### src/rtl/bip_control_if.sv
// Bus between the bip_control sequencer and the program memory / datapath.
// master = control unit, slave = program memory + ACC/arith/data-RAM datapath.
interface bip_control_if #(
  parameter int N_BUS  = 16,
  parameter int N_ADDR = 11,
  parameter int N_CNT  = 16
);
  logic              i_start;
  logic [N_BUS-1:0]  i_INSTR;
  logic [N_ADDR-1:0] o_PROG_ADDR;
  logic [N_ADDR-1:0] o_OPERAND;
  logic [1:0]        o_SEL_A;
  logic              o_SEL_B;
  logic              o_OP;
  logic              o_WR_ACC;
  logic              o_WR_RAM;
  logic              o_RD_RAM;
  logic              o_BUSY;
  logic              o_HALT;
  logic [N_CNT-1:0]  o_INSTR_CNT;

  modport master (
    input  i_start, i_INSTR,
    output o_PROG_ADDR, o_OPERAND, o_SEL_A, o_SEL_B, o_OP,
           o_WR_ACC, o_WR_RAM, o_RD_RAM, o_BUSY, o_HALT, o_INSTR_CNT
  );

  modport slave (
    output i_start, i_INSTR,
    input  o_PROG_ADDR, o_OPERAND, o_SEL_A, o_SEL_B, o_OP,
           o_WR_ACC, o_WR_RAM, o_RD_RAM, o_BUSY, o_HALT, o_INSTR_CNT
  );
endinterface

### src/rtl/bip_control.sv
// Control unit of the accumulator CPU: fetch/execute sequencer, instruction
// decoder, program counter and saturating retired-instruction counter.
// One instruction every two cycles (FETCH then EXEC). All datapath strobes
// are decoded combinationally from the program-memory word during EXEC only,
// so an asynchronous reset drops them immediately (no partial write).
module bip_control #(
  parameter int N_BUS    = 16,
  parameter int N_OPCODE = 5,
  parameter int N_ADDR   = N_BUS - N_OPCODE,
  parameter int N_CNT    = 16
) (
  input  logic        i_clk,
  input  logic        i_reset,
  bip_control_if.master bus
);

  typedef enum logic [1:0] {
    S_IDLE  = 2'd0,
    S_FETCH = 2'd1,
    S_EXEC  = 2'd2,
    S_HALT  = 2'd3
  } state_t;

  localparam logic [N_OPCODE-1:0] OP_HLT  = N_OPCODE'(0);
  localparam logic [N_OPCODE-1:0] OP_STO  = N_OPCODE'(1);
  localparam logic [N_OPCODE-1:0] OP_LD   = N_OPCODE'(2);
  localparam logic [N_OPCODE-1:0] OP_LDI  = N_OPCODE'(3);
  localparam logic [N_OPCODE-1:0] OP_ADD  = N_OPCODE'(4);
  localparam logic [N_OPCODE-1:0] OP_ADDI = N_OPCODE'(5);
  localparam logic [N_OPCODE-1:0] OP_SUB  = N_OPCODE'(6);
  localparam logic [N_OPCODE-1:0] OP_SUBI = N_OPCODE'(7);

  // ACC source mux encodings
  localparam logic [1:0] SEL_A_RAM   = 2'd0;
  localparam logic [1:0] SEL_A_IMM   = 2'd1;
  localparam logic [1:0] SEL_A_ARITH = 2'd2;

  // arith B operand encodings
  localparam logic SEL_B_RAM = 1'b0;
  localparam logic SEL_B_IMM = 1'b1;

  // arith op encodings
  localparam logic OP_PLUS  = 1'b0;
  localparam logic OP_MINUS = 1'b1;

  state_t            state_reg;
  state_t            state_next;
  logic [N_ADDR-1:0] pc_reg;
  logic [N_CNT-1:0]  cnt_reg;

  logic [N_OPCODE-1:0] opcode;
  logic [N_ADDR-1:0]   operand_field;
  logic                is_hlt;
  logic                cnt_full;

  logic [N_ADDR-1:0] operand;
  logic [1:0]        sel_a;
  logic              sel_b;
  logic              op;
  logic              wr_acc;
  logic              wr_ram;
  logic              rd_ram;
  logic              busy;
  logic              halt;

  assign opcode        = bus.i_INSTR[N_BUS-1 -: N_OPCODE];
  assign operand_field = bus.i_INSTR[N_ADDR-1:0];
  assign is_hlt        = (opcode == OP_HLT);
  assign cnt_full      = (cnt_reg == {N_CNT{1'b1}});

  // State register; reset aborts any instruction in flight
  always_ff @(posedge i_clk or posedge i_reset) begin
    if (i_reset) begin
      state_reg <= S_IDLE;
    end else begin
      state_reg <= state_next;
    end
  end

  // Next-state logic; i_start only matters when not running
  always_comb begin
    state_next = state_reg;
    case (state_reg)
      S_IDLE:  if (bus.i_start) state_next = S_FETCH;
      S_FETCH: state_next = S_EXEC;
      S_EXEC:  state_next = is_hlt ? S_HALT : S_FETCH;
      S_HALT:  if (bus.i_start) state_next = S_FETCH;
      default: state_next = S_IDLE;
    endcase
  end

  // PC and retired-instruction counter; HLT retires but leaves PC on itself
  always_ff @(posedge i_clk or posedge i_reset) begin
    if (i_reset) begin
      pc_reg  <= '0;
      cnt_reg <= '0;
    end else begin
      case (state_reg)
        S_EXEC: begin
          if (!is_hlt) begin
            pc_reg <= pc_reg + N_ADDR'(1);
          end
          if (!cnt_full) begin
            cnt_reg <= cnt_reg + N_CNT'(1);
          end
        end
        S_IDLE, S_HALT: begin
          if (bus.i_start) begin
            pc_reg  <= '0;
            cnt_reg <= '0;
          end
        end
        default: begin
          pc_reg  <= pc_reg;
          cnt_reg <= cnt_reg;
        end
      endcase
    end
  end

  // Output decode: strobes live for the single EXEC cycle only
  always_comb begin
    operand = '0;
    sel_a   = SEL_A_RAM;
    sel_b   = SEL_B_RAM;
    op      = OP_PLUS;
    wr_acc  = 1'b0;
    wr_ram  = 1'b0;
    rd_ram  = 1'b0;
    busy    = (state_reg == S_FETCH) || (state_reg == S_EXEC);
    halt    = (state_reg == S_HALT);
    if (state_reg == S_EXEC) begin
      operand = operand_field;
      case (opcode)
        OP_STO: begin
          wr_ram = 1'b1;
        end
        OP_LD: begin
          rd_ram = 1'b1;
          sel_a  = SEL_A_RAM;
          wr_acc = 1'b1;
        end
        OP_LDI: begin
          sel_a  = SEL_A_IMM;
          wr_acc = 1'b1;
        end
        OP_ADD: begin
          rd_ram = 1'b1;
          sel_b  = SEL_B_RAM;
          op     = OP_PLUS;
          sel_a  = SEL_A_ARITH;
          wr_acc = 1'b1;
        end
        OP_ADDI: begin
          sel_b  = SEL_B_IMM;
          op     = OP_PLUS;
          sel_a  = SEL_A_ARITH;
          wr_acc = 1'b1;
        end
        OP_SUB: begin
          rd_ram = 1'b1;
          sel_b  = SEL_B_RAM;
          op     = OP_MINUS;
          sel_a  = SEL_A_ARITH;
          wr_acc = 1'b1;
        end
        OP_SUBI: begin
          sel_b  = SEL_B_IMM;
          op     = OP_MINUS;
          sel_a  = SEL_A_ARITH;
          wr_acc = 1'b1;
        end
        default: begin
          // HLT and undefined opcodes drive no strobes
          wr_acc = 1'b0;
        end
      endcase
    end
  end

  assign bus.o_PROG_ADDR = pc_reg;
  assign bus.o_INSTR_CNT = cnt_reg;
  assign bus.o_OPERAND   = operand;
  assign bus.o_SEL_A     = sel_a;
  assign bus.o_SEL_B     = sel_b;
  assign bus.o_OP        = op;
  assign bus.o_WR_ACC    = wr_acc;
  assign bus.o_WR_RAM    = wr_ram;
  assign bus.o_RD_RAM    = rd_ram;
  assign bus.o_BUSY      = busy;
  assign bus.o_HALT      = halt;

endmodule

### src/flat_wrapper.sv
// flat-port wrapper written by rule: the top's interface ports become plain ports
module bip_control_flat 
#(
  parameter int N_BUS    = 16,
  parameter int N_OPCODE = 5,
  parameter int N_ADDR   = N_BUS - N_OPCODE,
  parameter int N_CNT    = 16
)
  (i_clk, i_reset, bus_i_start, bus_i_INSTR, bus_o_PROG_ADDR, bus_o_OPERAND, bus_o_SEL_A, bus_o_SEL_B, bus_o_OP, bus_o_WR_ACC, bus_o_WR_RAM, bus_o_RD_RAM, bus_o_BUSY, bus_o_HALT, bus_o_INSTR_CNT);
  bip_control_if #(.N_BUS(N_BUS), .N_ADDR(N_ADDR), .N_CNT(N_CNT)) bus_i ();
  input  logic i_clk;
  input  logic i_reset;
  input wire logic [$bits(bus_i.i_start)-1:0] bus_i_start;
  input wire logic [$bits(bus_i.i_INSTR)-1:0] bus_i_INSTR;
  output wire logic [$bits(bus_i.o_PROG_ADDR)-1:0] bus_o_PROG_ADDR;
  output wire logic [$bits(bus_i.o_OPERAND)-1:0] bus_o_OPERAND;
  output wire logic [$bits(bus_i.o_SEL_A)-1:0] bus_o_SEL_A;
  output wire logic [$bits(bus_i.o_SEL_B)-1:0] bus_o_SEL_B;
  output wire logic [$bits(bus_i.o_OP)-1:0] bus_o_OP;
  output wire logic [$bits(bus_i.o_WR_ACC)-1:0] bus_o_WR_ACC;
  output wire logic [$bits(bus_i.o_WR_RAM)-1:0] bus_o_WR_RAM;
  output wire logic [$bits(bus_i.o_RD_RAM)-1:0] bus_o_RD_RAM;
  output wire logic [$bits(bus_i.o_BUSY)-1:0] bus_o_BUSY;
  output wire logic [$bits(bus_i.o_HALT)-1:0] bus_o_HALT;
  output wire logic [$bits(bus_i.o_INSTR_CNT)-1:0] bus_o_INSTR_CNT;
  assign bus_i.i_start = bus_i_start;
  assign bus_i.i_INSTR = bus_i_INSTR;
  assign bus_o_PROG_ADDR = bus_i.o_PROG_ADDR;
  assign bus_o_OPERAND = bus_i.o_OPERAND;
  assign bus_o_SEL_A = bus_i.o_SEL_A;
  assign bus_o_SEL_B = bus_i.o_SEL_B;
  assign bus_o_OP = bus_i.o_OP;
  assign bus_o_WR_ACC = bus_i.o_WR_ACC;
  assign bus_o_WR_RAM = bus_i.o_WR_RAM;
  assign bus_o_RD_RAM = bus_i.o_RD_RAM;
  assign bus_o_BUSY = bus_i.o_BUSY;
  assign bus_o_HALT = bus_i.o_HALT;
  assign bus_o_INSTR_CNT = bus_i.o_INSTR_CNT;
  bip_control #(.N_BUS(N_BUS), .N_OPCODE(N_OPCODE), .N_ADDR(N_ADDR), .N_CNT(N_CNT)) u_core (.i_clk(i_clk), .i_reset(i_reset), .bus(bus_i));
endmodule
### config.mk
export PLATFORM = ihp-sg13g2
export DESIGN_NAME = bip_control_flat
export DESIGN_NICKNAME = d
export VERILOG_FILES = /design/src/rtl/bip_control_if.sv /design/src/rtl/bip_control.sv /design/src/flat_wrapper.sv
export SDC_FILE = /design/constraint.sdc
export NUM_CORES = 1
export LEC_CHECK = 0
export ABC_AREA = 1
export BUFFER_PORTS_ARGS = -buffer_cell sg13g2_buf_1
export CORE_MARGIN = 20
export CORE_UTILIZATION = 45
export CTS_CLUSTER_DIAMETER = 50
export DETAILED_ROUTE_END_ITERATION = 6
export MAX_ROUTING_LAYER = Metal4
export PLACE_DENSITY = 0.76
export SLEW_MARGIN = 0
export SYNTH_ARGS = -nofsm -noshare
export SYNTH_HDL_FRONTEND = slang
export SYNTH_SLANG_ARGS = --single-unit
### constraint.sdc
create_clock -name i_clk -period 1.6 [get_ports i_clk]
set_input_delay 0.08 -clock i_clk [delete_from_list [all_inputs] [get_ports i_clk]]
set_output_delay 0.08 -clock i_clk [all_outputs]
set_load 0.05 [all_outputs]
Word-level counts from Yosys, hierarchy flattened
Cells that the tools add are included.
{"block": "totals", "ff_bits": 29, "inputBits": 19}
{"block": "op_classes", "add_sub_neg": 2, "n_eq_ne": 14, "n_mux": 22, "reduce_logical": 12}
{"operator": "11-bit two-way mux", "count": 3}
{"operator": "16-bit two-way mux", "count": 2}
{"operator": "16-bit one-hot mux with 2 select lines", "count": 1}
{"operator": "11-bit one-hot mux with 2 select lines", "count": 1}
{"operator": "5-bit by 3-bit == test with 1-bit output (second input constant)", "count": 4}
{"operator": "16-bit by 1-bit adder with 16-bit output (second input constant)", "count": 1}
{"operator": "16-bit == test (second input constant)", "count": 1}
{"operator": "11-bit by 1-bit adder with 11-bit output (second input constant)", "count": 1}
{"operator": "5-bit by 2-bit == test with 1-bit output (second input constant)", "count": 2}
{"operator": "1-bit two-way mux", "count": 10}
{"operator": "2-bit two-way mux", "count": 3}
{"operator": "2-bit one-hot mux with 3 select lines", "count": 1}
{"operator": "3-bit AND reduction", "count": 2}
{"operator": "2-bit OR reduction", "count": 3}
{"operator": "6-bit OR reduction", "count": 1}
{"operator": "5-bit by 1-bit == test with 1-bit output (second input constant)", "count": 1}
{"operator": "5-bit logical NOT", "count": 1}
{"operator": "2-bit == test (second input constant)", "count": 2}
{"operator": "2-bit != test (second input constant)", "count": 2}
{"operator": "2-bit one-hot mux with 2 select lines", "count": 1}
{"operator": "4-bit OR reduction", "count": 1}
{"operator": "3-bit OR reduction", "count": 1}
{"operator": "2-bit by 1-bit == test with 1-bit output (second input constant)", "count": 1}
{"operator": "2-bit logical NOT", "count": 1}
{"operator": "3 further kinds", "count": 3}

Longest topological paths before layout
Gate-level depths: netlist of run 1.
{"block": "logic_depth", "word_depth": 4, "ltp_mapped": 13}

Worst setup path after synthesis of run 1
Ideal clock, no wire load.
{"block": "synth_path", "path_type": "register to register", "start": "register u_core.cnt_reg[0] (netlist: u_core.bus.o_INSTR_CNT[0])", "end": "register u_core.cnt_reg[4] (netlist: u_core.bus.o_INSTR_CNT[4])", "t_arrival_ns": 1.726, "slack_ns": -0.246, "stages_incl_launch_ff": 13, "n_path_buf": 1, "synth_period_minus_slack_ns": 1.846, "path_cell_list": "dfrbpq_1 -> nand2_2 -> nor3_2 -> nand4_1 -> nor3_2 -> nand4_1 -> nor3_2 -> nand3_1 -> nand2_2 -> nand2_2 -> buf_4 -> nand2_1 -> nand2_1"}
{"block": "synth_via", "elab_chain_len": 3, "word_cells_on_any_way": 6, "cone_classes": "add/sub (1); eq/ne (2); mux (2); reduce/logical (1)"}
{"element": "start: declaration", "line": "bip_control.sv:49", "source": "logic [N_CNT-1:0] cnt_reg;"}
{"element": "start signal: assignment", "line": "bip_control.sv:104", "source": "cnt_reg <= cnt_reg + N_CNT'(1);"}
{"element": "start signal: assignment", "line": "bip_control.sv:115", "source": "cnt_reg <= cnt_reg;"}
{"element": "16-bit by 1-bit adder with 16-bit output or 16-bit == test (tied branches)", "line": "bip_control.sv:104, bip_control.sv:69"}
{"element": "16-bit two-way mux or 2-bit != test (tied branches)"}
{"element": "16-bit one-hot mux with 2 select lines or 3-bit AND reduction (tied branches)"}
Parallel ways exist; a longest one is shown, timed or not. The select of a mux whose other input is x is not followed.
A chain may end at the register's enable or synchronous reset.

Worst setup path in the final report of run 1
{"block": "layout_path", "start": "register u_core.cnt_reg[1] (netlist: u_core.bus.o_INSTR_CNT[1])", "end": "register u_core.cnt_reg[1] (netlist: u_core.bus.o_INSTR_CNT[1])"}
Same word-level chain as after synthesis.

==> impl_metrics.toml, run 1 <==
[power]
combPwrFrac_pct = 39.8
power.internal_mw = 1.64
clkPwrFrac_pct = 16.0
seqPwrFrac_pct = 44.2
powerDensity_nw_per_um2 = 675
leakage_nw = 173
power.switching_mw = 1.03
vdd.ir_drop.worst_v = 0.00572
swShare_pct = 38.6

[logic_synthesis]
synth.avg_cell_area_um2 = 13.1
synth.distinct_cells = 21
synthMuxAreaShare_pct = 0
synth-compound-area-share_pct = 3.60
postSynthCellCount = 235
synth_top_area_cell = "dfrbpq_1"
seq_area_frac_synth_pct = 46.2
synth_seq_cells = 29
synthXorXnorAreaFrac_pct = 0.473
synth_simple_gate_area_share_pct = 42.4
syn_area_um2 = 3070
syn-num-nets = 254
synth_comb_area_leader = "simple AND/OR/NAND/NOR gates"
synth.top_cells.by_area = "dfrbpq_1 46%, nand2_1 10%, nor2_1 9.7%"
yosysWarnings = 1
synth_top_area_share_pct = 46.2

[timing]
drv_fanout = 0
fin_worst_skew_ns = 0.00457
period_share_pct = 98.1
relSlewSlack_pct = 90.5
fin_crit_ns = 1.57
finalHoldViolations = 0
hold_slack_ns = 0.0852
rsz0062_at_grt = "yes"
finalSetupViolations = 0
fmax_mhz = 637
worst_pin_slew_ns = 0.237
finalMaxSlewViolations = 0

[cts]
cts_made_buffers = 9
clk_latency_ns = 0.22
cts_hold_buf = 0
cts_tree = "done"
path_clk_slew_ns = 0.04
htreeDepth = 3
max-clock-path-buffers = 2
clockRootBuffer = "buf_4"
cts_sinks = 29

[route]
vias_per_cell = 5.21
antenna_left = 0
vias = 1783
drc = 0
drt_iter0_markers = 133
dr.pass1.iters = 4
wirelength_um = 7080
wl_per_cell_um = 20.7

[worst_setup_path]
r2r_slack_ns = 0.03
slowest_delay_ns = 0.20
cpMaxStageDelayCell = "dfrbpq_2"
path_buf_inv = 1
crit_start = "u_core.bus.o_INSTR_CNT[1]"
cp.required_ns = 1.70
critPathKind = "reg -> reg"
crit_family = "simple AND/OR/NAND/NOR gates"
worstPathArrival_ns = 1.67
reg2reg_from = "u_core.bus.o_INSTR_CNT[1]"
r2r_end = "u_core.bus.o_INSTR_CNT[1]"
crit_chain = "nand2_2 -> nor3_2 -> nand4_1 -> nor3_2 -> nand4_1 -> nor3_2 -> nand3_1 -> nand2_2 -> nand2_2 -> buf_4 -> nand2_1 -> nand2_1"
critPathCaptureType = "flip-flop"
path_max_fanout = 7
rr_worst_depth = 12
startpoint_type = "flip-flop"

[status]
outcome = "complete, no violations"

[layout]
most-common-layout-cells = "96 x buf_1, 43 x nand2_1, 40 x nor2_1"
stdcell_count = 342
drive_gt1_share_pct = 7.60
antenna_cells = 0
fin_nets = 356
syn_to_final_growth_pct = 28.5
final_common_cell = "buf_1"
largest_reg_flops = 16
design_area_um2 = 3950

[floorplanning]
die_h_um = 123
ios = 66
die_area_um2 = 15000
rows = 21
n_tap_cell = 0
start_util_pct = 47.1
coreArea_um2 = 6520
die_width_um = 123

[place]
place_congestion = 0.652
dpl_cell_area_um2 = 3680
place_inst = 318
portBuffers = 65
place_hpwl_um = 5610

[global_route]
track_usage_pct = 9.18
grt_max_degree = 9
antenna_found_initial = 0
grt_pass1_vias = 1804
grt_pass1_wl_um = 11100
gr-total-overflow = 0

[run]
drv_cap = 0

[hold_path]
min_path_cells = 3
holdCritStartpoint = "bus_i_start"
min_path_type = "in -> reg"
hold_end = "u_core.state_reg[0]"
-- cell families (layout without fill, tap and decap cells) --
family / after synthesis / after routing
AO/OA/AOI/OAI: 12 / 12
XOR/XNOR: 1 / 1
buffers and inverters: 38 / 145
flip-flops: 29 / 29
AND/OR/NAND/NOR: 155 / 155
-- cells in the mapped netlist --
cell       n
nor4_1     2
and3_1     2
nand4_1    3
buf_2      1
buf_1      3
nand3_1   19
nand2_2    3
nor2b_1   15
or2_1      1
nand2_1   43
buf_4      1
nand3b_1   1
inv_1     33
nor3_2     3
dfrbpq_1  29
nor3_1    22
a22oi_1    1
o21ai_1    3
nor2_1    41
a21oi_1    8
xor2_1     1
-- worst max path at each step --
stage	to	slack, ns	cells past startpoint
floorplan	u_core.bus.o_INSTR_CNT[4]	-0.15	12
global placement	u_core.bus.o_INSTR_CNT[4]	0.11	11
detailed placement	u_core.bus.o_INSTR_CNT[10]	0.03	12
CTS	u_core.bus.o_INSTR_CNT[5]	0.02	11
global route	u_core.bus.o_INSTR_CNT[1]	-0.12	12
finish	u_core.bus.o_INSTR_CNT[1]	0.03	12
-- worst register-to-register path, stage delays in order, from the launching register on --
cell	delay, ns
dfrbpq_2	0.20
nand2_2	0.07
nor3_2	0.09
nand4_1	0.15
nor3_2	0.13
nand4_1	0.16
nor3_2	0.14
nand3_1	0.12
nand2_2	0.09
nand2_2	0.08
buf_4	0.11
nand2_1	0.05
nand2_1	0.06
-- per-layer routing --
metal	routed length, um	vias to the layer above	part of all wire, %	global-route usage (%)
Metal2	4100	769	58	17.7
Metal1	-	984	-	-
Metal5	0	-	0	-
Metal3	2840	30	40	9.63
Metal4	140	0	2.0	0
-- per-stage QoR --
stage	TNS, ns	util, %	total power [mW]	setup slack, ns
5_1_grt	-1.46	60.6	2.80	-0.122
3_5_place_dp	0	56.5	2.18	0.0350
4_1_cts	0	59.2	2.61	0.0213
2_1_floorplan	-1.81	-	1.89	-0.146
6_report	0	60.6	2.66	0.0301
3_3_place_gp	0	56.5	2.16	0.111
-- layout make-up --
type / instances / area [um2]
Inverter: 33 / 180
Timing Repair Buffer: 96 / 715
Clock buffer: 13 / 160
Fill cell: 381 / 2570
Multi-Input combinational cell: 168 / 1450
Sequential cell: 29 / 1430
Clock inverter: 3 / 16.3
-- power groups by stage --
stage / logic (mW) / clock network, mW / registers [mW]
floorplan: 0.595 / 0 / 1.30
global placement: 0.966 / 0 / 1.19
detailed placement: 0.986 / 0 / 1.19
CTS: 0.991 / 0.440 / 1.18
global route: 1.14 / 0.467 / 1.18
finish: 1.06 / 0.426 / 1.18
-- timing repair --
action,4_1_cts,5_1_grt
setup buffers,0,8
gates resized for setup,0,8
setup endpoints to repair,0,21
(Power assumes the default switching activity.)
==> run 2, diff against run 1 <==
- CORE_MARGIN: 20 -> not set
==> impl_metrics.toml, run 2 (synthesis gave the netlist of run 1 again) <==
[global_route]
grt_util_metal4_pct = 0.207
use_metal2_pct = 16.9
grt_pass1_vias = 1737
grt_max_degree = 9
grt.busiest_layer = "Metal2"
antenna_found_initial = 0
gr-total-overflow = 0
track_usage_pct = 9.41
grt_pass1_wl_um = 10400
use_metal3_pct = 10.7

[cts]
cts_hold_buf = 0
path_clk_slew_ns = 0.04
max-clock-path-buffers = 2
cts_sinks = 29
clk_latency_ns = 0.22
htreeDepth = 3
clockRootBuffer = "buf_4"
cts_tree = "done"
cts_made_buffers = 9

[floorplanning]
die_width_um = 118
coreArea_um2 = 6520
rows = 21
start_util_pct = 47.1
ios = 66
die_h_um = 118
n_tap_cell = 0
die_area_um2 = 13800

[timing]
relSlewSlack_pct = 90.3
fin_crit_ns = 1.55
finalMaxSlewViolations = 0
setup_tns_ns = 0
fmax_mhz = 643
drv_fanout = 0
finalHoldViolations = 0
rsz0062_at_grt = "yes"
period_share_pct = 97.2
fin_worst_skew_ns = 0.00811
worst_pin_slew_ns = 0.243
finalSetupViolations = 0

[layout]
fin_nets = 352
drive_gt1_share_pct = 11.5
stdcell_count = 338
largest_reg_flops = 16
fill_cells = 398
most-common-layout-cells = "92 x buf_1, 39 x nor2_1, 36 x inv_1"
syn_to_final_growth_pct = 29.7
antenna_cells = 0
final_common_cell = "buf_1"

[place]
place_congestion = 0.586
portBuffers = 65
place_hpwl_um = 5220
place_inst = 317

[route]
drt_iter0_markers = 111
vias = 1743
wl_per_cell_um = 19.4
antenna_left = 0
wirelength_um = 6570
vias_per_cell = 5.16
drc = 0
dr.pass1.iters = 4

[power]
seqPwrFrac_pct = 44.1
power.switching_mw = 1.02
clkPwrFrac_pct = 15.5
power.internal_mw = 1.66
powerDensity_nw_per_um2 = 672
swShare_pct = 38.2
combPwrFrac_pct = 40.4
vdd.ir_drop.worst_v = 0.00646
leakage_nw = 166

[worst_setup_path]
critPathCaptureType = "flip-flop"
cp.required_ns = 1.70
worstPathArrival_ns = 1.65
critPathKind = "reg -> reg"
startpoint_type = "flip-flop"
path_max_fanout = 8

[run]
drv_cap = 0

[status]
outcome = "complete, no violations"

[hold_path]
min_path_type = "in -> reg"
-- run 2: repair_timing --
action                                  4_1_cts  5_1_grt
resized for setup                             0       20
setup buffers                                 0        5
endpoints found under the setup margin        0       17
-- run 2: final timing paths --
kind | from | to | slack [ns] | depth (start not counted)
setup / recovery | u_core.bus.o_INSTR_CNT[0] | u_core.bus.o_INSTR_CNT[6] | 0.05 | 12
max in group asynchronous | i_reset | u_core.bus.o_INSTR_CNT[10] | 1.09 | 3
hold reg to reg | u_core.bus.o_INSTR_CNT[0] | u_core.bus.o_INSTR_CNT[0] | 0.30 | 1
setup reg to reg | u_core.bus.o_INSTR_CNT[0] | u_core.bus.o_INSTR_CNT[6] | 0.05 | 12
hold / removal | bus_i_start | u_core.state_reg[0] | 0.1 | 3
min in group asynchronous | i_reset | u_core.bus.o_PROG_ADDR[10] | 0.23 | 2
-- run 2: metal layers --
| layer | up-vias | wire [um] |
|---|---|---|
| Metal5 | - | 0 |
| Metal4 | 0 | 248 |
| Metal3 | 41 | 2740 |
| Metal2 | 730 | 3590 |
| Metal1 | 972 | - |
-- run 2: cell type report --
| type | count | area, um2 | area share [%] |
|---|---|---|---|
| multi-input combinational | 168 | 1500 | 37.5 |
| sequential | 29 | 1430 | 35.9 |
| timing repair buffer | 92 | 704 | 17.7 |
| inverter | 33 | 180 | 4.51 |
| clock buffer | 13 | 160 | 4.01 |
| clock inverter | 3 | 16.3 | 0.410 |
-- run 2: power groups by stage --
stage | logic (mW) | registers [mW] | clock network, mW
after global routing | 1.18 | 1.19 | 0.468
after floorplan | 0.595 | 1.30 | 0
after detailed placement | 0.975 | 1.19 | 0
after global placement | 0.967 | 1.19 | 0
final | 1.08 | 1.18 | 0.415
after CTS | 0.978 | 1.18 | 0.431
-- run 2: through the flow --
stage | power [mW] | hold slack (ns) | worst slack, ns | area [um2] | util, %
final | 2.68 | 0.0972 | 0.0451 | 3980 | 61.1
after global routing | 2.83 | 0.0838 | -0.107 | 3980 | 61.1
after CTS | 2.59 | 0.0809 | 0.0426 | 3860 | 59.2
after detailed placement | 2.17 | 0.297 | 0.0761 | 3680 | 56.5
after global placement | 2.15 | 0.290 | 0.128 | 3680 | 56.5
after floorplan | 1.89 | 0.217 | -0.146 | 3090 | -
-- run 2: worst max-delay path: stages, from the launching register on --
cell	delay, ns
dfrbpq_2	0.20
nand2_2	0.07
nor3_2	0.11
nand4_1	0.15
nor3_2	0.14
nand4_1	0.15
nor3_2	0.13
nand3_1	0.11
nand2_2	0.09
nand2_2	0.10
buf_8	0.12
nand2_1	0.04
nand2_1	0.04
==> run 3, diff against run 2 <==
- CORE_UTILIZATION: 45 -> 46
- PLACE_DENSITY: 0.76 -> 0.77
==> impl_metrics.toml, run 3 (synthesis gave the netlist of run 1 again) <==
[floorplanning]
die_h_um = 117
n_tap_cell = 0
ios = 66
die_width_um = 117
rows = 21
start_util_pct = 47.7
die_area_um2 = 13600
coreArea_um2 = 6440

[power]
leakage_nw = 167
vdd.ir_drop.worst_v = 0.00697
clkPwrFrac_pct = 15.5
seqPwrFrac_pct = 43.8
swShare_pct = 38.3
power.switching_mw = 1.03
powerDensity_nw_per_um2 = 674
total_power_mw = 2.69
power.internal_mw = 1.66
combPwrFrac_pct = 40.7

[layout]
syn_to_final_growth_pct = 29.8
antenna_cells = 0
fin_nets = 357
fill_cells = 372
design_area_um2 = 3990
most-common-layout-cells = "95 x buf_1, 39 x nor2_1, 37 x nand2_1"
drive_gt1_share_pct = 9.94
final_util_pct = 61.9
largest_reg_flops = 16
final_common_cell = "buf_1"
stdcell_count = 342

[worst_setup_path]
startpoint_type = "flip-flop"
rr_worst_depth = 12
critPathCaptureType = "flip-flop"
cp.required_ns = 1.71
path_max_fanout = 7
worstPathArrival_ns = 1.64
critPathKind = "reg -> reg"

[cts]
cts_made_buffers = 9
max-clock-path-buffers = 2
htreeDepth = 3
clk_latency_ns = 0.22
cts_sinks = 29
cts_tree = "done"
clockRootBuffer = "buf_4"
path_clk_slew_ns = 0.04
cts_hold_buf = 0

[place]
dpl_cell_area_um2 = 3690
place_hpwl_um = 5280
place_inst = 318
place_congestion = 0.717
portBuffers = 65

[timing]
fin_worst_skew_ns = 0.00700
worst_pin_slew_ns = 0.244
finalMaxSlewViolations = 0
drv_fanout = 0
rsz0062_at_grt = "yes"
fin_crit_ns = 1.54
relSlewSlack_pct = 90.2
finalHoldViolations = 0
hold_slack_ns = 0.107
finalSetupViolations = 0
fmax_mhz = 651
period_share_pct = 96.1

[route]
wirelength_um = 6770
metal2Wirelength_um = 3670
vias = 1788
highest_layer = "Metal4"
drt_iter0_markers = 107
dr.pass1.iters = 4
metal3_length_um = 3030
antenna_left = 0
drc = 0
metal4_length_um = 77
vias_per_cell = 5.23
wl_per_cell_um = 19.8

[run]
drv_cap = 0

[global_route]
grt_max_degree = 9
antenna_found_initial = 0
track_usage_pct = 9.97
grt_pass1_vias = 1757
gr-total-overflow = 0
grt_pass1_wl_um = 10900

[hold_path]
min_path_cells = 3
min_path_type = "in -> reg"

[status]
outcome = "complete, no violations"
==> run 3: metal layers <==
metal / track usage [%] / vias to the layer above
Metal1: - / 983
Metal2: 18.5 / 785
Metal3: 11.0 / 20
Metal4: 0 / 0
Metal5: - / -
==> run 3: power by group through the flow <==
stage	Combinational [mW]	Sequential, mW	Clock [mW]
after global placement	0.971	1.19	0
after floorplan	0.595	1.30	0
final	1.09	1.18	0.415
after global routing	1.20	1.19	0.462
after detailed placement	0.983	1.20	0
after CTS	0.988	1.19	0.426
==> run 3: what timing repair did <==
item	in CTS	in global routing
setup endpoints to repair	0	19
gates resized for setup	0	16
setup buffers	0	9
==> run 3: worst paths after layout <==
| path | to | slack [ns] | from |
|---|---|---|---|
| max in group asynchronous | u_core.bus.o_PROG_ADDR[1] | 0.95 | i_reset |
| max reg2reg | u_core.bus.o_INSTR_CNT[8] | 0.06 | u_core.bus.o_INSTR_CNT[1] |
| min in group asynchronous | u_core.bus.o_PROG_ADDR[4] | 0.21 | i_reset |
| min reg2reg | u_core.bus.o_INSTR_CNT[2] | 0.32 | u_core.bus.o_INSTR_CNT[2] |
| max | u_core.bus.o_INSTR_CNT[8] | 0.06 | u_core.bus.o_INSTR_CNT[1] |
| min | u_core.state_reg[0] | 0.11 | bus_i_start |
==> run 3: layout make-up <==
class	count	area, um2	share of cell area, %
Multi-Input combinational cell	168	1470	36.9
Inverter	33	180	4.50
Sequential cell	29	1430	35.8
Clock buffer	12	152	3.82
Clock inverter	3	16.3	0.409
Timing Repair Buffer	97	738	18.5
==> run 3: metrics by stage <==
stage,worst slack (ns),TNS [ns]
5_1_grt,-0.0844,-1.24
4_1_cts,0.0150,0
2_1_floorplan,-0.146,-1.81
6_report,0.0629,0
3_3_place_gp,0.113,0
3_5_place_dp,0.0268,0
==> run 3: worst max-delay path, cell delays in order (launching register included) <==
cell	delay [ns]
dfrbpq_2	0.20
nand2_2	0.06
nor3_2	0.10
nand4_1	0.17
nor3_2	0.13
nand4_1	0.15
nor3_2	0.13
nand3_1	0.12
nand2_2	0.08
nand2_2	0.08
buf_4	0.11
nand2_1	0.04
nand2_1	0.04
